This run uses the ASAP7 PDK with modified .lib files. The gates' delay, capacitance and power values were changed, so the results differ from those of the original ASAP7. The other PDK files (.lef, .gds, wire RC) are unchanged.

## src/rtl/fetch_ctrl_pkg.sv

```systemverilog
// fetch_ctrl_pkg: shared encodings for the fetch controller and decode.
// FSM states, halt cause codes, the per-cycle action selector, the
// canonical NOP and the RV opcode constants used by decode.
package fetch_ctrl_pkg;

  typedef enum logic {
    ST_RUN  = 1'b0,
    ST_HALT = 1'b1
  } fc_state_t;

  typedef enum logic [1:0] {
    CAUSE_NONE     = 2'd0,
    CAUSE_FETCH    = 2'd1,
    CAUSE_ILLEGAL  = 2'd2,
    CAUSE_MISALIGN = 2'd3
  } halt_cause_t;

  // One action per cycle, already resolved in priority order.
  typedef enum logic [2:0] {
    ACT_ADVANCE,
    ACT_REDIRECT,
    ACT_MISALIGN,
    ACT_ILLEGAL,
    ACT_FETCH_FAULT,
    ACT_STALL,
    ACT_HALTED
  } fc_action_t;

  localparam logic [31:0] NOP_INSTR = 32'h0000_0013;

  localparam logic [6:0] OPC_LOAD   = 7'b000_0011;
  localparam logic [6:0] OPC_OP_IMM = 7'b001_0011;
  localparam logic [6:0] OPC_AUIPC  = 7'b001_0111;
  localparam logic [6:0] OPC_STORE  = 7'b010_0011;
  localparam logic [6:0] OPC_OP     = 7'b011_0011;
  localparam logic [6:0] OPC_LUI    = 7'b011_0111;
  localparam logic [6:0] OPC_BRANCH = 7'b110_0011;
  localparam logic [6:0] OPC_JALR   = 7'b110_0111;
  localparam logic [6:0] OPC_JAL    = 7'b110_1111;

  function automatic logic [6:0] opcode_of(input logic [31:0] instr);
    return instr[6:0];
  endfunction

endpackage

```

## src/rtl/fetch_controller_hazard_detect.sv

```systemverilog
// hazard_detect: combinational load-use comparator between the load in EX
// and the source registers of the instruction sitting in IF/ID.
module hazard_detect
  import fetch_ctrl_pkg::*;
(
  input  logic       if_id_valid,
  input  logic       ex_mem_read,
  input  logic [4:0] ex_rd,
  input  logic [4:0] id_rs1,
  input  logic [4:0] id_rs2,
  output logic       hazard
);

  // x0 is never a real dependency, so a load targeting it cannot stall.
  always_comb begin
    hazard = if_id_valid && ex_mem_read && (ex_rd != 5'd0) &&
             ((ex_rd == id_rs1) || (ex_rd == id_rs2));
  end

endmodule

```

## src/rtl/fetch_controller.sv

```systemverilog
// fetch_controller: front-end sequencer owning PC and the IF/ID register.
// Handles load-use stalls, EX redirects with IF/ID flush, and a sticky halt
// on fetch, illegal-instruction and misaligned-target faults.
// Optional build macro FETCH_CTRL_PERF_EN adds stall/flush perf counters.
module fetch_controller
  import fetch_ctrl_pkg::*;
#(
  parameter int unsigned           XLEN       = 64,
  parameter logic [XLEN-1:0]       RESET_PC   = '0,
  parameter int unsigned           IMEM_BYTES = 1024
) (
  input  logic            clk,
  input  logic            reset,
  input  logic [31:0]     imem_instr,
  input  logic [4:0]      id_rs1,
  input  logic [4:0]      id_rs2,
  input  logic            id_instr_valid,
  input  logic [4:0]      ex_rd,
  input  logic            ex_mem_read,
  input  logic            ex_branch_taken,
  input  logic [XLEN-1:0] ex_branch_target,
  output logic [XLEN-1:0] pc,
  output logic [XLEN-1:0] if_id_pc,
  output logic [31:0]     if_id_instr,
  output logic            if_id_valid,
  output logic            stall,
  output logic            id_ex_bubble,
  output logic            halted,
  output logic [1:0]      halt_cause
`ifdef FETCH_CTRL_PERF_EN
  ,
  output logic [31:0]     perf_stall_cnt,
  output logic [31:0]     perf_flush_cnt
`endif
);

  localparam logic [XLEN-1:0] IMEM_LIMIT = XLEN'(IMEM_BYTES);
  localparam logic [XLEN-1:0] PC_STEP    = XLEN'(4);

  fc_state_t       state;
  halt_cause_t     cause_q;
  logic [XLEN-1:0] pc_q;
  logic            if_id_valid_q;
  logic            hazard;
  fc_action_t      act;

  hazard_detect u_hazard (
    .if_id_valid (if_id_valid_q),
    .ex_mem_read (ex_mem_read),
    .ex_rd       (ex_rd),
    .id_rs1      (id_rs1),
    .id_rs2      (id_rs2),
    .hazard      (hazard)
  );

  // Resolve this cycle's single action; redirect outranks everything so a
  // wrong-path instruction in IF/ID can neither stall nor fault.
  always_comb begin
    act = ACT_ADVANCE;
    if (state == ST_HALT) begin
      act = ACT_HALTED;
    end else if (ex_branch_taken) begin
      act = (ex_branch_target[1:0] != 2'b00) ? ACT_MISALIGN : ACT_REDIRECT;
    end else if (if_id_valid_q && !id_instr_valid) begin
      act = ACT_ILLEGAL;
    end else if (pc_q >= IMEM_LIMIT) begin
      act = ACT_FETCH_FAULT;
    end else if (hazard) begin
      act = ACT_STALL;
    end
  end

  // Stall/bubble are combinational; IF/ID valid is masked while halted.
  always_comb begin
    stall        = (act == ACT_STALL);
    id_ex_bubble = act inside {ACT_REDIRECT, ACT_MISALIGN, ACT_ILLEGAL,
                               ACT_STALL, ACT_HALTED};
    halted       = (state == ST_HALT);
    if_id_valid  = if_id_valid_q && (state != ST_HALT);
    halt_cause   = cause_q;
    pc           = pc_q;
  end

  // RUN/HALT state machine together with the PC and IF/ID registers.
  always_ff @(posedge clk) begin
    if (reset) begin
      state         <= ST_RUN;
      cause_q       <= CAUSE_NONE;
      pc_q          <= RESET_PC;
      if_id_pc      <= '0;
      if_id_instr   <= NOP_INSTR;
      if_id_valid_q <= 1'b0;
    end else begin
      case (act)
        ACT_REDIRECT: begin
          pc_q          <= ex_branch_target;
          if_id_valid_q <= 1'b0;
        end
        ACT_MISALIGN: begin
          state   <= ST_HALT;
          cause_q <= CAUSE_MISALIGN;
        end
        ACT_ILLEGAL: begin
          state   <= ST_HALT;
          cause_q <= CAUSE_ILLEGAL;
        end
        ACT_FETCH_FAULT: begin
          state   <= ST_HALT;
          cause_q <= CAUSE_FETCH;
        end
        ACT_ADVANCE: begin
          if_id_instr   <= imem_instr;
          if_id_pc      <= pc_q;
          if_id_valid_q <= 1'b1;
          pc_q          <= pc_q + PC_STEP;
        end
        default: ;
      endcase
    end
  end

`ifdef FETCH_CTRL_PERF_EN
  // Saturating perf counters; neither action occurs in HALT so they freeze.
  always_ff @(posedge clk) begin
    if (reset) begin
      perf_stall_cnt <= '0;
      perf_flush_cnt <= '0;
    end else begin
      if (act == ACT_STALL && perf_stall_cnt != '1)
        perf_stall_cnt <= perf_stall_cnt + 32'd1;
      if (act == ACT_REDIRECT && perf_flush_cnt != '1)
        perf_flush_cnt <= perf_flush_cnt + 32'd1;
    end
  end
`endif

endmodule

```

## config.mk

```make
export PLATFORM = asap7
export DESIGN_NAME = fetch_controller
export DESIGN_NICKNAME = d
export VERILOG_FILES = /design/src/rtl/fetch_ctrl_pkg.sv /design/src/rtl/fetch_controller_hazard_detect.sv /design/src/rtl/fetch_controller.sv
export SDC_FILE = /design/constraint.sdc
export NUM_CORES = 1
export LEC_CHECK = 0
export ABC_AREA = 1
export BUFFER_PORTS_ARGS = -buffer_cell BUFx2_ASAP7_75t_R
export CAP_MARGIN = 0
export CORE_ASPECT_RATIO = 1.4
export CORE_MARGIN = 3
export CORE_UTILIZATION = 25
export CORNER = TC
export DETAILED_ROUTE_END_ITERATION = 8
export PLACE_DENSITY = 0.43
export SYNTH_ARGS = -nofsm -noshare
export SYNTH_HDL_FRONTEND = slang
export SYNTH_HIERARCHICAL = 1
export SYNTH_MINIMUM_KEEP_SIZE = 0
export SYNTH_SLANG_ARGS = --single-unit
export TC_NLDM_LIB_FILES = /design/modified/asap7sc7p5t_AO_RVT_TT_nldm_211120.lib /design/modified/asap7sc7p5t_INVBUF_RVT_TT_nldm_220122.lib /design/modified/asap7sc7p5t_OA_RVT_TT_nldm_211120.lib /design/modified/asap7sc7p5t_SIMPLE_RVT_TT_nldm_211120.lib /design/modified/asap7sc7p5t_SEQ_RVT_TT_nldm_220123.lib
```

## constraint.sdc

```tcl
# times in ps, capacitances in fF
create_clock -name clk -period 260 [get_ports clk]
set_input_delay 52 -clock clk [delete_from_list [all_inputs] [get_ports clk]]
set_output_delay 52 -clock clk [all_outputs]
set_load 2 [all_outputs]
```

## asap7_excerpts/config.mk

```make
# Some lines of asap7/config.mk
# The design's config.mk overrides what is set with ?=.
export DONT_USE_CELLS          = *x1p*_ASAP7* *xp*_ASAP7*
export DONT_USE_CELLS          += SDF* ICG*
export PLACE_DENSITY ?= 0.60
export MIN_ROUTING_LAYER       ?= M2
export MIN_CLK_ROUTING_LAYER   ?= M4
export MAX_ROUTING_LAYER       ?= M7
```

## asap7_excerpts/tech.lef

```lef
# Some lines of asap7/lef/asap7_tech_1x_201209.lef
LAYER M1
  TYPE ROUTING ;
  DIRECTION VERTICAL ;
  PITCH 0.036 ;
  WIDTH 0.018 ;
END M1
LAYER M2
  TYPE ROUTING ;
  DIRECTION HORIZONTAL ;
  WIDTH 0.018 ;
  PITCH 0.045 0.036 ;
END M2
LAYER M3
  TYPE ROUTING ;
  DIRECTION VERTICAL ;
  PITCH 0.036 ;
  WIDTH 0.018 ;
END M3
LAYER M4
  TYPE ROUTING ;
  DIRECTION HORIZONTAL ;
  PITCH 0.048 ;
  WIDTH 0.024 ;
END M4
LAYER M5
  TYPE ROUTING ;
  DIRECTION VERTICAL ;
  PITCH 0.048 ;
  WIDTH 0.024 ;
END M5
LAYER M6
  TYPE ROUTING ;
  DIRECTION HORIZONTAL ;
  PITCH 0.064 ;
  WIDTH 0.032 ;
END M6
LAYER M7
  TYPE ROUTING ;
  DIRECTION VERTICAL ;
  PITCH 0.064 ;
  WIDTH 0.032 ;
  TYPE ROUTING ;
  DIRECTION VERTICAL ;
END M7
# Some lines of asap7/lef/asap7sc7p5t_28_R_1x_220121a.lef
SITE asap7sc7p5t
  CLASS CORE ;
  SIZE 0.054 BY 0.270 ;
END asap7sc7p5t
```

## asap7_excerpts/setRC.tcl

```tcl
# Some lines of asap7/setRC.tcl
# Resistance in kohm and capacitance in fF, per um of wire. Final timing uses extracted values instead.
set_layer_rc -layer M2 -resistance 4.62311E-02 -capacitance 1.84542E-01
set_layer_rc -layer M3 -resistance 3.63251E-02 -capacitance 1.53955E-01
set_layer_rc -layer M4 -resistance 2.03083E-02 -capacitance 1.89434E-01
set_layer_rc -layer M5 -resistance 1.93005E-02 -capacitance 1.71593E-01
set_layer_rc -layer M6 -resistance 1.18619E-02 -capacitance 1.76146E-01
set_layer_rc -layer M7 -resistance 1.25311E-02 -capacitance 1.47030E-01
set_wire_rc -signal -resistance 3.23151E-02 -capacitance 1.73323E-01
set_wire_rc -clock -resistance 5.13971E-02 -capacitance 1.44549E-01
```

## asap7_excerpts/modified/cells.lib

```liberty
/* modified .lib (not the original values) */
/* An excerpt, not the whole library; the values are the modified ones that the flow read. Cells:
   for some kinds of gate, the type with the most total area after synthesis of the first run. It
   also covers part of the worst setup path after layout of the first run. Some of that path's arcs
   have their delay table, with only the index points near the path's slews and loads. Further
   tables are examples, with their first few index points only. Units and nominal conditions, the
   same in each file, are given once. Everything else is left out. */
/* /design/modified/asap7sc7p5t_AO_RVT_TT_nldm_211120.lib (modified) */
library (asap7sc7p5t_AO_RVT_TT_nldm_211120) {
  delay_model : table_lookup;
  capacitive_load_unit (1,ff);
  leakage_power_unit : "1pW";
  time_unit : "1ps";
  voltage_unit : "1V";
  nom_voltage : 0.7;
  lu_table_template (delay_template_7x7_x1) {
    variable_1 : input_net_transition;
    variable_2 : total_output_net_capacitance;
  }
  cell (AOI21x1_ASAP7_75t_R) {
    area : 0.11664;
    leakage_power () {
      value : 104.106;
    }
    pin (Y) {
      direction : output;
      function : "(!A1 * !B) + (!A2 * !B)";
      timing () {
        related_pin : "A1";
        timing_sense : negative_unate;
        timing_type : combinational;
        cell_rise (delay_template_7x7_x1) {
          index_1 ("5, 10");
          index_2 ("0.36, 0.72");
          values ( \
            "4.93439, 5.85719", \
            "5.68758, 6.60162" \
          );
        }
      }
    }
    pin (A1) {
      direction : input;
      capacitance : 1.12365;
    }
    pin (A2) {
      direction : input;
      capacitance : 0.972922;
    }
    pin (B) {
      direction : input;
      capacitance : 1.14571;
    }
  }
}
/* /design/modified/asap7sc7p5t_INVBUF_RVT_TT_nldm_220122.lib (modified) */
library (asap7sc7p5t_INVBUF_RVT_TT_nldm_211120) {
  lu_table_template (delay_template_7x7_x1) {
    variable_1 : input_net_transition;
    variable_2 : total_output_net_capacitance;
  }
  power_lut_template (power_template_7x7_x1) {
    variable_1 : input_transition_time;
    variable_2 : total_output_net_capacitance;
  }
  cell (BUFx6f_ASAP7_75t_R) {
    area : 0.1458;
    leakage_power () {
      value : 409.272;
    }
    pin (Y) {
      direction : output;
      function : "A";
      timing () {
        related_pin : "A";
        timing_sense : positive_unate;
        timing_type : combinational;
        cell_rise (delay_template_7x7_x1) {
          index_1 ("5, 10");
          index_2 ("2.88, 5.76, 11.52");
          values ( \
            "13.0731, 15.2283, 19.013", \
            "14.6137, 16.7644, 20.5545" \
          );
        }
      }
    }
    pin (A) {
      direction : input;
      capacitance : 1.52764;
    }
  }
  cell (INVx1_ASAP7_75t_R) {
    area : 0.04374;
    leakage_power () {
      value : 50.6472;
    }
    pin (Y) {
      direction : output;
      function : "!A";
      internal_power () {
        related_pin : "A";
        rise_power (power_template_7x7_x1) {
          index_1 ("5, 10");
          index_2 ("0.72, 1.44");
          values ( \
            "0.136165, 0.139728", \
            "0.130185, 0.133547" \
          );
        }
      }
    }
    pin (A) {
      direction : input;
      capacitance : 0.638526;
    }
  }
  cell (INVx3_ASAP7_75t_R) {
    area : 0.0729;
    pin (Y) {
      direction : output;
      function : "!A";
      timing () {
        related_pin : "A";
        timing_sense : negative_unate;
        timing_type : combinational;
        cell_rise (delay_template_7x7_x1) {
          index_1 ("10, 20");
          index_2 ("1.44, 2.88");
          values ( \
            "6.607, 8.54349", \
            "8.7718, 11.3519" \
          );
        }
      }
    }
    pin (A) {
      direction : input;
      capacitance : 1.81987;
    }
  }
}
/* /design/modified/asap7sc7p5t_OA_RVT_TT_nldm_211120.lib (modified) */
library (asap7sc7p5t_OA_RVT_TT_nldm_211120) {
  lu_table_template (delay_template_7x7_x1) {
    variable_1 : input_net_transition;
    variable_2 : total_output_net_capacitance;
  }
  cell (OAI21x1_ASAP7_75t_R) {
    area : 0.11664;
    pin (Y) {
      direction : output;
      function : "(!A1 * !A2) + (!B)";
      timing () {
        related_pin : "A2";
        timing_sense : negative_unate;
        timing_type : combinational;
        cell_fall (delay_template_7x7_x1) {
          index_1 ("10, 20, 40");
          index_2 ("2.88, 5.76");
          values ( \
            "8.01273, 12.2781", \
            "9.28325, 13.5482", \
            "11.4273, 16.0683" \
          );
        }
      }
    }
    pin (A1) {
      direction : input;
      capacitance : 1.0679;
    }
    pin (A2) {
      direction : input;
      capacitance : 0.914397;
    }
    pin (B) {
      direction : input;
      capacitance : 1.20066;
    }
  }
  cell (OAI22x1_ASAP7_75t_R) {
    area : 0.1458;
    leakage_power () {
      value : 130.199;
    }
    pin (Y) {
      direction : output;
      function : "(!A1 * !A2) + (!B1 * !B2)";
    }
    pin (A1) {
      direction : input;
      capacitance : 1.02746;
    }
    pin (A2) {
      direction : input;
      capacitance : 1.15987;
    }
    pin (B1) {
      direction : input;
      capacitance : 0.939598;
    }
    pin (B2) {
      direction : input;
      capacitance : 1.07692;
    }
  }
}
/* /design/modified/asap7sc7p5t_SIMPLE_RVT_TT_nldm_211120.lib (modified) */
library (asap7sc7p5t_SIMPLE_RVT_TT_nldm_211120) {
  lu_table_template (delay_template_7x7_x1) {
    variable_1 : input_net_transition;
    variable_2 : total_output_net_capacitance;
  }
  power_lut_template (power_template_7x7_x1) {
    variable_1 : input_transition_time;
    variable_2 : total_output_net_capacitance;
  }
  cell (AND2x2_ASAP7_75t_R) {
    area : 0.08748;
    leakage_power () {
      value : 166.262;
    }
    pin (Y) {
      direction : output;
      function : "(A * B)";
    }
    pin (A) {
      direction : input;
      capacitance : 0.623491;
    }
    pin (B) {
      direction : input;
      capacitance : 0.678955;
    }
  }
  cell (AND2x4_ASAP7_75t_R) {
    area : 0.1458;
    pin (Y) {
      direction : output;
      function : "(A * B)";
      timing () {
        related_pin : "A";
        timing_sense : positive_unate;
        timing_type : combinational;
        cell_rise (delay_template_7x7_x1) {
          index_1 ("5, 10, 20");
          index_2 ("2.88, 5.76");
          values ( \
            "16.3926, 19.4826", \
            "17.4343, 20.5304", \
            "19.3841, 22.468" \
          );
        }
      }
    }
    pin (A) {
      direction : input;
      capacitance : 1.31944;
    }
    pin (B) {
      direction : input;
      capacitance : 1.27248;
    }
  }
  cell (NAND2x1_ASAP7_75t_R) {
    area : 0.08748;
    leakage_power () {
      value : 110.395;
    }
    pin (Y) {
      direction : output;
      function : "(!A) + (!B)";
      internal_power () {
        related_pin : "B";
        rise_power (power_template_7x7_x1) {
          index_1 ("5, 10");
          index_2 ("0.72, 1.44");
          values ( \
            "0.193895, 0.201608", \
            "0.186267, 0.19231" \
          );
        }
      }
    }
    pin (A) {
      direction : input;
      capacitance : 1.34665;
    }
    pin (B) {
      direction : input;
      capacitance : 1.34685;
    }
  }
  cell (NAND2x2_ASAP7_75t_R) {
    area : 0.1458;
    pin (Y) {
      direction : output;
      function : "(!A) + (!B)";
      timing () {
        related_pin : "B";
        timing_sense : negative_unate;
        timing_type : combinational;
        cell_rise (delay_template_7x7_x1) {
          index_1 ("20, 40, 80");
          index_2 ("1.44, 2.88");
          values ( \
            "7.12892, 8.96723", \
            "9.53221, 12.0026", \
            "12.9466, 16.3758" \
          );
        }
      }
    }
    pin (A) {
      direction : input;
      capacitance : 2.61399;
    }
    pin (B) {
      direction : input;
      capacitance : 2.77375;
    }
  }
  cell (NOR2x1_ASAP7_75t_R) {
    area : 0.08748;
    leakage_power () {
      value : 77.139;
    }
    pin (Y) {
      direction : output;
      function : "(!A * !B)";
    }
    pin (A) {
      direction : input;
      capacitance : 1.35184;
    }
    pin (B) {
      direction : input;
      capacitance : 1.37319;
    }
  }
  cell (NOR2x2_ASAP7_75t_R) {
    area : 0.1458;
    pin (Y) {
      direction : output;
      function : "(!A * !B)";
      timing () {
        related_pin : "B";
        timing_sense : negative_unate;
        timing_type : combinational;
        cell_fall (delay_template_7x7_x1) {
          index_1 ("10, 20, 40");
          index_2 ("1.44, 2.88");
          values ( \
            "8.71537, 11.0481", \
            "11.2136, 14.1977", \
            "14.6472, 18.7544" \
          );
        }
      }
    }
    pin (A) {
      direction : input;
      capacitance : 2.60657;
    }
    pin (B) {
      direction : input;
      capacitance : 2.76862;
    }
  }
  cell (OR3x1_ASAP7_75t_R) {
    area : 0.08748;
    leakage_power () {
      value : 79.0292;
    }
    pin (Y) {
      direction : output;
      function : "(A) + (B) + (C)";
      timing () {
        related_pin : "A";
        timing_sense : positive_unate;
        timing_type : combinational;
        cell_rise (delay_template_7x7_x1) {
          index_1 ("5, 10");
          index_2 ("0.72, 1.44, 2.88");
          values ( \
            "11.1759, 13.7466, 18.6318", \
            "12.5835, 15.1493, 20.0422" \
          );
        }
      }
    }
    pin (A) {
      direction : input;
      capacitance : 0.692066;
    }
    pin (B) {
      direction : input;
      capacitance : 0.647083;
    }
    pin (C) {
      direction : input;
      capacitance : 0.647417;
    }
  }
  cell (XOR2x2_ASAP7_75t_R) {
    area : 0.16038;
    leakage_power () {
      value : 229.723;
    }
    pin (Y) {
      direction : output;
      function : "(A * !B) + (!A * B)";
      timing () {
        related_pin : "A";
        timing_sense : positive_unate;
        timing_type : combinational;
        when : "!B";
        cell_rise (delay_template_7x7_x1) {
          index_1 ("5, 10, 20");
          index_2 ("1.44, 2.88, 5.76");
          values ( \
            "14.3343, 16.7654, 20.9318", \
            "15.085, 17.5144, 21.6807", \
            "16.4769, 18.8949, 23.0467" \
          );
        }
      }
    }
    pin (A) {
      direction : input;
      capacitance : 1.29838;
    }
    pin (B) {
      direction : input;
      capacitance : 1.37056;
    }
  }
}
/* /design/modified/asap7sc7p5t_SEQ_RVT_TT_nldm_220123.lib (modified) */
library (asap7sc7p5t_SEQ_RVT_TT_nldm_220123) {
  lu_table_template (delay_template_7x7) {
    variable_1 : input_net_transition;
    variable_2 : total_output_net_capacitance;
  }
  power_lut_template (passive_power_template_7x1) {
    variable_1 : input_transition_time;
  }
  cell (DFFHQNx1_ASAP7_75t_R) {
    area : 0.2916;
    leakage_power () {
      value : 211.358;
    }
    pin (QN) {
      direction : output;
      function : "IQN";
      timing () {
        related_pin : "CLK";
        timing_sense : non_unate;
        timing_type : rising_edge;
        cell_fall (delay_template_7x7) {
          index_1 ("10, 20");
          index_2 ("1.44, 2.88, 5.76, 11.52");
          values ( \
            "28.8016, 33.3757, 40.2104, 51.555", \
            "30.6017, 35.1749, 42.0113, 53.3598" \
          );
        }
      }
    }
    pin (CLK) {
      direction : input;
      capacitance : 0.574431;
      internal_power () {
        when : "(!D * !QN)";
        fall_power (passive_power_template_7x1) {
          index_1 ("5, 10, 20");
          values ( \
            "0.56236, 0.558997, 0.553216" \
          );
        }
      }
    }
    pin (D) {
      direction : input;
      capacitance : 0.676175;
    }
    ff (IQN,IQNN) {
      clocked_on : "CLK";
      next_state : "!D";
    }
  }
}
```

Results with the modified .lib:
Word level (Yosys, flattened, before mapping)
Cells that the tools add are included.
{ "word_totals": {"word_cells": 40, "in_bits": 116, "output_inout_bits": 166, "ff_bits": 164} }
{ "classes": {"n_eq_ne": 8, "add_sub_neg": 1, "reduce_logical": 14, "muxes": 9, "n_bitwise": 1, "n_lt_le_gt_ge": 1} }
{ "ops": {"columns": ["cell", "count"], "rows": [
  ["64-bit one-hot mux with 2 select lines", 1],
  ["64-bit by 3-bit adder with 64-bit output, second input constant", 1],
  ["64-bit by 11-bit greater-or-equal comparator with 1-bit output, second input constant", 1],
  ["3-bit 2-to-1 mux", 5],
  ["5-bit == test", 2],
  ["5-bit nonzero test", 2],
  ["3-bit == test, second input constant", 3],
  ["3-bit by 2-bit == test with 1-bit output, second input constant", 2],
  ["2-bit one-hot mux with 3 select lines", 1],
  ["1-bit logical AND", 5],
  ["2-bit nonzero test", 2],
  ["3-bit by 1-bit == test with 1-bit output, second input constant", 1],
  ["3-bit zero test", 1],
  ["3-bit nonzero test", 1],
  ["3-bit OR reduction", 1],
  ["2-bit 2-to-1 mux", 1],
  ["1-bit one-hot mux with 2 select lines", 1],
  ["1-bit zero test", 1],
  ["1-bit logical OR", 1],
  ["1-bit inverter", 1]
]} }

Longest topological paths before layout
Gate-level depths: netlist of the first run.
{ "logic_depth": {"depth_word": 10, "ltp_mapped": 14, "depth_no_buf": 12} }

Modules after synthesis
The synthesis of the first run kept the hierarchy.
{ "modules_own_cells": {"columns": ["mod", "area_per_inst_um2", "seq_area_each_um2", "n_inst", "cells_each"], "rows": [
  ["fetch_controller", 113.491, 47.822, 1, 858],
  ["hazard_detect", 3.251, 0.000, 1, 33]
]} }

Worst setup path before layout of the first run
No wires, ideal clock.
{ "synth_timing": {"path_kind": "input port to output port", "startpoint": "input id_rs1[1]", "endpoint": "output id_ex_bubble", "slack_ps": 15.1, "arrival_time_ps": 192.9, "n_path_buf": 2, "stages": 9, "t_required_ps": 208.0, "path_cell_list": "XOR2x2 -> NOR2x1 -> NAND2x1 -> AOI21x1 -> INVx1 -> OA31x2 -> NAND2x1 -> BUFx3 -> BUFx3"} }
{ "synth_via": {"elab_chain_len": 10, "word_cells_on_any_way": 14, "classes_between": "6 x eq/ne; 5 x mux; 3 x reduce/logical"} }
{ "synth_lines": {"columns": ["element", "line_no", "text"], "rows": [
  ["start, declared", "fetch_controller.sv:15", "input logic [4:0] id_rs1,"],
  ["5-bit == test (*)", "fetch_controller_hazard_detect.sv:17", "((ex_rd == id_rs1) || (ex_rd == id_rs2));"],
  ["1-bit logical OR (*)", "fetch_controller_hazard_detect.sv:17", null],
  ["1-bit logical AND (*)", "fetch_controller_hazard_detect.sv:16", "hazard = if_id_valid && ex_mem_read && (ex_rd != 5'd0) &&"],
  ["net hazard", "fetch_controller.sv:44", "logic hazard;"],
  ["3-bit 2-to-1 mux (*)", "fetch_controller.sv:68", "end else if (hazard) begin"],
  ["3-bit 2-to-1 mux (*)", "fetch_controller.sv:66", "end else if (pc_q >= IMEM_LIMIT) begin"],
  ["3-bit 2-to-1 mux (*)", "fetch_controller.sv:64", "end else if (if_id_valid_q && !id_instr_valid) begin"],
  ["3-bit 2-to-1 mux (*)", "fetch_controller.sv:62", "end else if (ex_branch_taken) begin"],
  ["3-bit 2-to-1 mux (*)", "fetch_controller.sv:60", "if (state == ST_HALT) begin"],
  ["3-bit by 1-bit == test with 1-bit output, or another cell as far along", "fetch_controller.sv:76", "id_ex_bubble = act inside {ACT_REDIRECT, ACT_MISALIGN, ACT_ILLEGAL,"],
  ["5-bit nonzero test (*)", "fetch_controller.sv:76", null],
  ["end, declared", "fetch_controller.sv:27", "output logic id_ex_bubble,"]
]} }
Mark *: on every way through the listed nets, which the timed path passes. The rest lies on a longest branch.

Final worst setup path of the first run
{ "layout_timing": {"startpoint": "register pc_q[17], in the netlist pc[17]", "endpoint": "output stall"} }
{ "layout_via": {"elab_chain_len": 6} }
{ "layout_lines": {"columns": ["element", "line_no", "text"], "rows": [
  ["start, declared", "fetch_controller.sv:42", "logic [XLEN-1:0] pc_q;"],
  ["start signal, assigned", "fetch_controller.sv:96", "pc_q <= ex_branch_target;"],
  ["start signal, assigned", "fetch_controller.sv:115", "pc_q <= pc_q + PC_STEP;"],
  ["64-bit by 11-bit greater-or-equal comparator with 1-bit output", "fetch_controller.sv:66", null],
  ["3-bit 2-to-1 mux", "fetch_controller.sv:66", null],
  ["3-bit 2-to-1 mux", "fetch_controller.sv:64", null],
  ["3-bit 2-to-1 mux", "fetch_controller.sv:62", null],
  ["3-bit 2-to-1 mux", "fetch_controller.sv:60", null],
  ["3-bit == test", "fetch_controller.sv:75", "stall = (act == ACT_STALL);"],
  ["end, declared", "fetch_controller.sv:26", "output logic stall,"]
]} }
No other way between the ends.

The excerpt's cells in the synthesized netlist of the first run
{ "synth_cell_usage": {"columns": ["lib_cell", "count", "total_area_um2"], "rows": [
  ["DFFHQNx1", 164, 47.822],
  ["NAND2x1", 106, 9.273],
  ["INVx1", 197, 8.617],
  ["OAI22x1", 56, 8.165],
  ["OAI21x1", 67, 7.815],
  ["BUFx6f", 52, 7.582],
  ["AOI21x1", 47, 5.482],
  ["NOR2x1", 18, 1.575],
  ["XOR2x2", 5, 0.802],
  ["NAND2x2", 5, 0.729],
  ["OR3x1", 8, 0.700],
  ["AND2x2", 6, 0.525],
  ["NOR2x2", 2, 0.292],
  ["INVx3", 1, 0.073],
  ["other types (13)", 157, 17.292],
  ["all cells", 891, 116.742]
]} }

Cell delays on the worst setup path of the routed design of the first run
Extracted parasitics: loads include the wires, and delays are computed at the effective capacitance, not at the whole load.
{ "layout_path_start": {"path_kind": "flip-flop to output port", "launch_clock_arrival_ps": 81.3} }
{ "layout_path_arcs": {"columns": ["lib_cell", "pins", "edge_in_out", "wire_delay_in_ps", "in_slew_ps", "load_cap_fF", "cell_delay_ps", "t_out_ps"], "rows": [
  ["DFFHQNx1", "CLK to QN", "rise to fall", 0.0, 15.4, 4.56, 38.1, 119.4],
  ["NAND2x2", "B to Y", "fall to rise", 0.4, 26.6, 2.67, 9.6, 129.5],
  ["INVx2", "A to Y", "rise to fall", 0.2, 10.9, 2.56, 8.5, 138.2],
  ["NAND2x2", "A to Y", "fall to rise", 0.1, 10.2, 2.66, 7.6, 145.9],
  ["NOR2x2", "A to Y", "rise to fall", 0.3, 9.9, 2.07, 10.8, 157.0],
  ["NAND2x1", "B to Y", "fall to rise", 0.4, 12.1, 2.83, 10.3, 167.7],
  ["NOR2x2", "B to Y", "rise to fall", 0.2, 17.0, 2.33, 12.1, 180.0],
  ["NAND2x1", "B to Y", "fall to rise", 0.2, 12.7, 2.34, 9.3, 189.5],
  ["OAI21x1", "A2 to Y", "rise to fall", 0.3, 14.7, 2.92, 8.5, 198.4],
  ["INVx3", "A to Y", "fall to rise", 0.3, 12.8, 2.29, 8.4, 207.1],
  ["AND2x4", "A to Y", "rise to rise", 0.1, 9.5, 2.41, 16.7, 223.9],
  ["BUFx6f", "A to Y", "rise to rise", 0.6, 9.4, 2.73, 14.2, 238.7]
]} }
{ "layout_capture": {"arrival_time_ps": 239.1, "t_required_ps": 208.0, "slack_ps": -31.1} }

Results with the modified .lib:
==> flow_metrics.tcl, run 1 <==
set metrics [dict create \
    status "finished, violations left" \
    violations "setup timing" \
    stdcell_count 1490 \
    wl_um 3460 \
    period_minus_slack_ps 291.1 \
    seq_area_um2 47.82 \
    die_w_um 24.26 \
    die_y_um 31.57 \
    drt_pre_antenna_iters 4 \
    initial_core_util 0.2555 \
    path_buf_inv 3 \
    final_hold_viol_count 0 \
    multi_input_area_um2 46.61 \
    worst_hold_path_type "in -> reg" \
    final_area_um2 155.6 \
    dp_worst_setup_slack_ps -14.13 \
    io_pins 282 \
    grt_usage 0.05387 \
    yosysUniqueCellTypes 27 \
    use_m4 0.04813 \
    coreArea_um2 457.0 \
    r2r-end "pc[6]$_SDFFE_PP0P_" \
    drt-initial-drc-count 117 \
    grt_use_m3 0.09097 \
    cts_buffers 17 \
    drt-vias-per-instance 5.738 \
    cp.required_ps 208 \
    overflow 0 \
    grt_max_degree 74 \
    arrival_ps 239 \
    clock-sinks 164 \
    route.antenna.remaining_nets 0 \
    worst-path-stages 11 \
    fillers 2314 \
    grt_pass1_wl_um 4998 \
    peakVddDrop_v 0.007553 \
    holdPathStages 4 \
    slowest_stage "DFFHQNx1" \
    drive_above_1_share 0.4801 \
    clk_pin_slew_ps 15 \
    clockBufferDepth 2 \
    nNetsFinal 1408 \
    wl_per_cell_um 2.322 \
    worstRegToRegCells 15 \
    syn_area_um2 116.7 \
    dpl_cell_area_um2 133.2 \
    fmax_mhz 3435 \
    ys_seq_elements 164 \
    critPathKind "reg -> out" \
    diodes 0 \
    finalSetupViolations 2 \
    worstHoldEndpoint "pc[19]$_SDFFE_PP0P_" \
    rows 93 \
    cts_tree "done" \
    groute.layer.m2.usage 0.1081 \
    r2r-start "pc[17]$_SDFFE_PP0P_" \
    synthToLayoutAreaGrowth_pct 33.31 \
    critPathTopFamily "simple AND/OR/NAND/NOR gates" \
    critPathMaxFanout 3 \
    grt_pass1_vias 8080 \
    hpwl_um 2725 \
    vias 8550 \
    end_kind "output port" \
    cp_cell_sequence "NAND2x2 > INVx2 > NAND2x2 > NOR2x2 > NAND2x1 > NOR2x2 > NAND2x1 > OAI21x1 > INVx3 > AND2x4 > BUFx6f" \
    finClkSkew_ps 9.473 \
    tightestPinTransition_ps 99.54 \
    syn_nets 1007 \
    period_share 1.120 \
    p_leak_uw 0.1392 \
    drv_cap 0 \
    critPathMaxStageDelay_ps 38 \
    worstSkewPairLatency_ps 81 \
    ys_warn_count 33 \
    dieArea_um2 765.9 \
    drcViolationCount 0 \
    port_buffers 281 \
    slew_headroom 0.6890 \
    ys_seq_area_frac 0.4096 \
    grt.busiest_layer "M2" \
    dp.cells 1279 \
    cts-htree-levels 4 \
    syn-mean-instance-area_um2 0.1310 \
    maxSlewViolCount 0 \
    reg2reg_slack_ps 10 \
    rsz0062_at_grt "yes" \
    startpoint_type "flop" \
    synth_cells 891 \
    finalSetupTns_ps -52.36 \
    gp_congestion 0.5380 \
    hold_start "ex_branch_target[19]" \
    power_density_nw_per_um2 14990 \
    root_buffer "BUFx8" \
    setup_ws_ps -31.12 \
]
## metrics by stage
step           hold slack, ps  utilization  power (uW)
3_3_place_gp            27.99       0.2916        1301
2_1_floorplan           27.42            -        1192
6_report                4.237       0.3406        2332
5_1_grt                0.3371       0.3406        2407
4_1_cts               0.02377       0.3340        2344
3_5_place_dp            28.23       0.2916        1302
## cell usage in the layout (no fill, tap or decap), types with 2 or more instances in the layout
cell	n
BUFx10	4
NAND2x2	6
INVx3	4
OAI22x1	56
DFFHQNx1	164
OA21x2	10
NAND2x1	105
NAND3x1	4
AOI21x1	47
BUFx2	410
AOI211x1	11
OA211x2	55
OAI21x1	67
XOR2x2	5
BUFx3	66
CKINVDCx5p33	4
AO21x1	5
AND2x2	5
NOR2x2	3
INVx6	2
BUFx16f	18
INVx1	193
INVx2	13
BUFx6f	12
OR3x1	8
NOR2x1	17
INVx4	3
## cell type report
cell class                      instances  area share
Timing Repair Buffer                  492      0.2456
Clock buffer                           19     0.03822
Inverter                              208     0.06015
Clock inverter                         12     0.01433
Sequential cell                       164      0.3073
Tap cell                              186     0.03485
Multi-Input combinational cell        409      0.2995
## layer usage
layer	routed length (um)	vias up
M6	0	0
M7	0	-
M5	180	0
M4	557	118
M3	1399	421
M1	-	3558
M2	1322	4453
## synthesized netlist by cell type, drive strengths merged
cell type | instances | area [um^2]
AO21 | 6 | 0.5249
INV | 208 | 9.273
BUF | 110 | 13.22
NAND2 | 111 | 10.00
AND2 | 6 | 0.5249
AOI211 | 11 | 1.925
NOR2 | 20 | 1.866
OR2 | 1 | 0.1166
AOI221 | 1 | 0.2041
OA21 | 10 | 1.021
OA31 | 1 | 0.2187
XOR2 | 5 | 0.8019
OA211 | 55 | 6.415
OAI22 | 56 | 8.165
NAND3 | 4 | 0.6415
AOI21 | 47 | 5.482
DFFHQN | 164 | 47.82
OR3 | 8 | 0.6998
OAI21 | 67 | 7.815
## registers in the layout (all words and copies together) (netlist names)
register / flops
if_id_pc: 64
pc: 64
if_id_instr: 32
halt_cause: 2
halted: 1
if_id_valid_q: 1
## report_power, final
group | leakage (uW) | switching (uW) | internal (uW) | total [uW]
Combinational | 0.0950 | 287 | 219 | 506
Clock | 0.0110 | 419 | 573 | 992
Sequential | 0.0333 | 35.5 | 799 | 835
## worst register-to-register path, stage delays in order, from the launching register on
cell and delay (ps):
DFFHQNx1 38, NAND2x2 10, INVx2 9, NAND2x2 8
NOR2x2 11, NAND2x1 11, NOR2x2 12, NAND2x1 10
OAI21x1 9, INVx3 9, BUFx3 15, BUFx3 15
BUFx6f 41, OAI21x1 24, OAI21x1 5, OA21x2 11
## cell families (layout without fill, tap and decap cells)
| family | Yosys count | after routing | synth area share |
|---|---|---|---|
| buffers and inverters | 318 | 731 | 0.1927 |
| AOI/OAI and AO/OA | 254 | 254 | 0.2721 |
| DFF | 164 | 164 | 0.4096 |
| and+or+nand+nor | 150 | 150 | 0.1186 |
| xor gates and xnor gates | 5 | 5 | 0.006869 |
## worst max-delay path by stage
stage / from / endpoint / slack [ps]
after detailed placement: ex_rd[4] / if_id_pc[7]$_SDFFE_PP0P_ / -14
after CTS: pc[17]$_SDFFE_PP0P_ / stall / -41
after global placement: ex_rd[4] / if_id_pc[7]$_SDFFE_PP0P_ / -12
after global routing: pc[21]$_SDFFE_PP0P_ / stall / -42
after floorplan: id_rs1[1] / id_ex_bubble / 15
final: pc[17]$_SDFFE_PP0P_ / stall / -31
## repair_timing
action / CTS / global route
resized for setup: 10 / 1
hold endpoints to repair: 91 / 0
endpoints found under the setup margin: 2 / 2
setup buffers: 15 / 34
pin swaps: 7 / 16
hold buffers: 131 / 0
Note: power is estimated with default switching activity, not from simulation.
==> run 2, diff against run 1 <==
==> constraint.sdc (replaced) <==
# times in ps, capacitances in fF
create_clock -name clk -period 260 [get_ports clk]
set_input_delay 52 -clock clk [delete_from_list [all_inputs] [get_ports clk]]
set_output_delay 52 -clock clk [all_outputs]
set_load 10 [all_outputs]
Results with the modified .lib:
==> flow_metrics.tcl, run 2 (synthesis gave the netlist of run 1 again) <==
set metrics [dict create \
    status "finished, violations left" \
    violations "setup timing" \
    fmax_mhz 3386 \
    clk_pin_slew_ps 15 \
    final_hold_viol_count 0 \
    wl_um 3438 \
    finalSetupViolations 2 \
    hpwl_um 2661 \
    worst_hold_path_type "in -> reg" \
    wl_m3_um 1401 \
    period_minus_slack_ps 295.3 \
    cts-htree-levels 4 \
    route.antenna.remaining_nets 0 \
    clockBufferDepth 2 \
    gp_congestion 0.5315 \
    grt_pass1_vias 8160 \
    coreArea_um2 457.0 \
    wl_per_cell_um 2.317 \
    diodes 0 \
    nNetsFinal 1401 \
    worstSkewPairLatency_ps 89 \
    root_buffer "BUFx8" \
    io_pins 282 \
    dpl_cell_area_um2 133.4 \
    hold_ws_ps 1.967 \
    arrival_ps 243 \
    synthToLayoutAreaGrowth_pct 33.46 \
    final_cell_mix "429 x BUFx2, 193 x INVx1, 164 x DFFHQNx1" \
    drive_above_1_share 0.4777 \
    cp.required_ps 208 \
    end_kind "output port" \
    period_share 1.136 \
    final_common_cell "BUFx2" \
    m2Wirelength_um 1296 \
    peakVddDrop_v 0.006805 \
    startpoint_type "flop" \
    drv_cap 0 \
    setup_ws_ps -35.30 \
    critPathMaxFanout 3 \
    power_density_nw_per_um2 15890 \
    drt-vias-per-instance 5.686 \
    grt_usage 0.05422 \
    drt_pre_antenna_iters 4 \
    maxSlewViolCount 0 \
    vias 8438 \
    drcViolationCount 0 \
    final_area_um2 155.8 \
    critPathKind "reg -> out" \
    p_leak_uw 0.1371 \
    drt-initial-drc-count 131 \
    dieArea_um2 765.9 \
    rsz0062_at_grt "yes" \
    die_w_um 24.26 \
    initial_core_util 0.2555 \
    overflow 0 \
    fillers 2231 \
    routed-wl-m4_um 562 \
    slew_headroom 0.6092 \
    grt_max_degree 74 \
    port_buffers 281 \
    clock-sinks 164 \
    finClkSkew_ps 17.24 \
    die_y_um 31.57 \
    cts_tree "done" \
    grt_pass1_wl_um 5029 \
    tightestPinTransition_ps 125.0 \
    cts_buffers 17 \
    rows 93 \
]
run 2: repair_timing:
action,CTS,global route
setup endpoints to repair,2,2
setup buffers,13,11
pin swaps,9,11
hold endpoints to repair,92,0
gates resized for setup,12,1
hold buffers,150,0
run 2: worst max-delay path, cell delays in order, from the launching register on:
cell and delay [ps]:
DFFHQNx1 35, NAND2x1 10, NOR2x1 9, AND2x2 21, NAND3x1 10, INVx2 10
NAND2x1 10, OAI21x1 8, INVx3 8, AND2x4 17, BUFx12f 16
run 2: path summary, 6_finish.rpt:
| path | startpoint | end | slack (ps) | cells after the start |
|---|---|---|---|---|
| worst max register to register | pc[24]$_SDFFE_PP0P_ | pc[48]$_SDFFE_PP0P_ | 12 | 12 |
| worst min-delay path | reset | if_id_instr[1]$_SDFFE_PP1P_ | 2 | 3 |
| worst min register to register | if_id_instr[2]$_SDFFE_PP0P_ | if_id_instr[2]$_SDFFE_PP0P_ | 28 | 1 |
| worst max-delay path | pc[24]$_SDFFE_PP0P_ | stall | -35 | 10 |
run 2: metal layers:
metal | vias up | GRT usage | share of wire
M7 | - | 0 | 0
M6 | 0 | 0 | 0
M5 | 0 | 0.02101 | 0.052
M4 | 127 | 0.05045 | 0.16
M3 | 418 | 0.09280 | 0.41
M2 | 4348 | 0.1055 | 0.38
M1 | 3545 | - | -
run 2: layout make-up:
cell class                      instances  area [um^2]  share of cell area
Clock buffer                           19        5.803             0.03724
Inverter                              208        9.360             0.06008
Sequential cell                       164        47.82              0.3069
Multi-Input combinational cell        409        46.61              0.2992
Clock inverter                         13        3.033             0.01946
Tap cell                              186        5.424             0.03481
Timing Repair Buffer                  485        37.75              0.2423
run 2: report_power, final:
part | switching, uW | internal [uW]
Combinational | 406 | 223
Sequential | 37.3 | 799
Clock | 441 | 570
run 2: metrics by stage:
stage	utilization	worst slack (ps)	std cells	setup TNS, ps	total power, uW
floorplan	-	6.529	891	0	1313
global placement	0.2919	-16.90	1278	-76.99	1428
detailed placement	0.2919	-17.29	1278	-159.1	1428
CTS	0.3388	-45.01	1473	-83.03	2501
global route	0.3410	-48.68	1484	-90.20	2554
finish	0.3410	-35.30	1484	-61.67	2476
==> run 3, diff against run 2 <==
Settings changed: CELL_PAD_IN_SITES_DETAIL_PLACEMENT from default to 0, CELL_PAD_IN_SITES_GLOBAL_PLACEMENT from default to 1, PLACE_DENSITY 0.43 to 0.53, SETUP_SLACK_MARGIN from default to 10.0.
Results with the modified .lib:
==> flow_metrics.tcl, run 3 (synthesis gave the netlist of run 1 again) <==
set metrics [dict create \
    power_density_nw_per_um2 16130 \
    vias 8472 \
    p_sw_uw 870.1 \
    critPathMaxFanout 3 \
    m2Wirelength_um 1293 \
    finClkSkew_ps 8.346 \
    drt-initial-drc-count 68 \
    finalSetupTns_ps -66.20 \
    routed-wl-m4_um 542 \
    rsz0062_at_grt "yes" \
    clockBufferDepth 2 \
    grt_usage 0.05469 \
    seqPwrFrac 0.332 \
    clk_pin_slew_ps 17 \
    critPathTopFamily "simple AND/OR/NAND/NOR gates" \
    cts_tree "done" \
    drive_above_1_share 0.4765 \
    cp_cell_sequence "NAND2x1 > NOR2x1 > NAND2x1 > NOR2x1 > NAND2x1 > OA31x2 > NOR2x2 > AND2x4 > BUFx12f" \
    route.antenna.remaining_nets 0 \
    clock-sinks 164 \
    finalSetupViolations 2 \
    slew_headroom 0.6808 \
    final_common_cell "BUFx2" \
    multi_input_area_um2 46.67 \
    root_buffer "BUFx8" \
    grt_pass1_wl_um 5079 \
    setup_ws_ps -36.64 \
    fmax_mhz 3371 \
    period_minus_slack_ps 296.6 \
    dieArea_um2 765.9 \
    slowest_stage "DFFHQNx1" \
    period_share 1.141 \
    end_kind "output port" \
    critPathKind "reg -> out" \
    hpwl_um 2762 \
    seq_area_um2 47.82 \
    cp.required_ps 208 \
    worst_hold_path_type "in -> reg" \
    clkPwrFrac 0.413 \
    drcViolationCount 0 \
    fillers 2338 \
    drv_cap 0 \
    tightestPinTransition_ps 102.1 \
    final_hold_viol_count 0 \
    rows 93 \
    nNetsFinal 1400 \
    port_buffers 281 \
    initial_core_util 0.2555 \
    io_pins 282 \
    wl_um 3504 \
    die_w_um 24.26 \
    synthToLayoutAreaGrowth_pct 33.52 \
    coreArea_um2 457.0 \
    path_buf_inv 1 \
    peakVddDrop_v 0.006935 \
    violations "setup timing" \
    die_y_um 31.57 \
    dp.cells 1279 \
    drt-vias-per-instance 5.713 \
    dpl_cell_area_um2 133.7 \
    arrival_ps 245 \
    grt_pass1_vias 8195 \
    wl_m3_um 1455 \
    wl_per_cell_um 2.363 \
    cts_buffers 17 \
    startpoint_type "flop" \
    worstSkewPairLatency_ps 80 \
    grt_max_degree 74 \
    overflow 0 \
    stdcell_count 1483 \
    diodes 0 \
    final_area_um2 155.9 \
    p_int_uw 1644 \
    switching_share 0.3460 \
    maxSlewViolCount 0 \
    critPathMaxStageDelay_ps 36 \
    comb_power_share 0.256 \
    cts-htree-levels 4 \
    gp_congestion 0.5370 \
    final_cell_mix "411 x BUFx2, 195 x INVx1, 164 x DFFHQNx1" \
    status "finished, violations left" \
    cp_common_cell "NAND2x1" \
    drt_pre_antenna_iters 4 \
    p_leak_uw 0.1402 \
]
## run 3: cell count changes in the layout (fill, tap and decap cells not counted), moves of 2 or more
| cell | before | now |
|---|---|---|
| BUFx16f | 17 | 20 |
| BUFx2 | 429 | 411 |
| BUFx3 | 39 | 51 |
| BUFx6f | 12 | 15 |
| CKINVDCx6p67 | 6 | 0 |
| CKINVDCx8 | 0 | 2 |
| INVx1 | 193 | 195 |
## run 3: final timing paths
check,slack (ps),end,startpoint,depth (start not counted)
setup / recovery,-37,stall,pc[41]$_SDFFE_PP0P_,9
setup reg to reg,22,if_id_instr[11]$_SDFFE_PP0P_,pc[41]$_SDFFE_PP0P_,14
hold reg to reg,28,if_id_instr[28]$_SDFFE_PP0P_,if_id_instr[28]$_SDFFE_PP0P_,1
hold / removal,3,pc[5]$_SDFFE_PP0P_,ex_branch_target[5],4
## run 3: routing by layer
layer  vias to the layer above  part of all wire  global-route usage
M7                           -                 0                   0
M4                         120              0.15             0.04662
M2                        4412              0.37              0.1042
M5                           3             0.059             0.02465
M1                        3543                 -                   -
M3                         394              0.42             0.09615
M6                           0            0.0011                   0
## run 3: power by group through the flow
stage	logic (uW)	registers (uW)	clock network [uW]
floorplan	458	856	0
global placement	571	859	0
detailed placement	572	860	0
CTS	636	837	1060
global route	676	835	1080
finish	643	835	1040
## run 3: final cells by class
type                    instances  area share
clock buffers                  21     0.04134
clock inverters                11     0.01085
well taps                     186     0.03480
multi-input cells             409      0.2994
repair buffers                484      0.2468
flip-flops and latches        164      0.3068
inverters                     208     0.05996
## run 3: timing repair
item / CTS / global route
cloned: 0 / 1
endpoints found under the setup margin: 3 / 14
hold endpoints to repair: 91 / 0
setup buffers: 20 / 15
gates resized for setup: 12 / 12
pin swaps: 10 / 7
hold buffers: 136 / 0
## run 3: worst reg2reg max path, stage by stage, from the launching register on
cell and delay, ps:
DFFHQNx1 36, NAND2x1 9, NOR2x1 14, NAND2x1 12
INVx2 12, NAND2x2 7, NOR2x2 12, BUFx3 17
BUFx3 16, NAND3x1 9, AOI21x1 11, NAND2x2 11
BUFx10 33, OAI21x1 20, AOI21x1 7
## run 3: per-stage QoR
step | power (uW) | setup slack, ps | util | hold WS [ps]
2_1_floorplan | 1314 | 10.92 | - | 27.42
3_3_place_gp | 1431 | -13.76 | 0.2926 | 28.04
3_5_place_dp | 1431 | -13.05 | 0.2926 | 28.20
4_1_cts | 2530 | -47.92 | 0.3370 | 0.03662
5_1_grt | 2591 | -48.75 | 0.3411 | 0.7431
6_report | 2515 | -36.64 | 0.3411 | 2.942
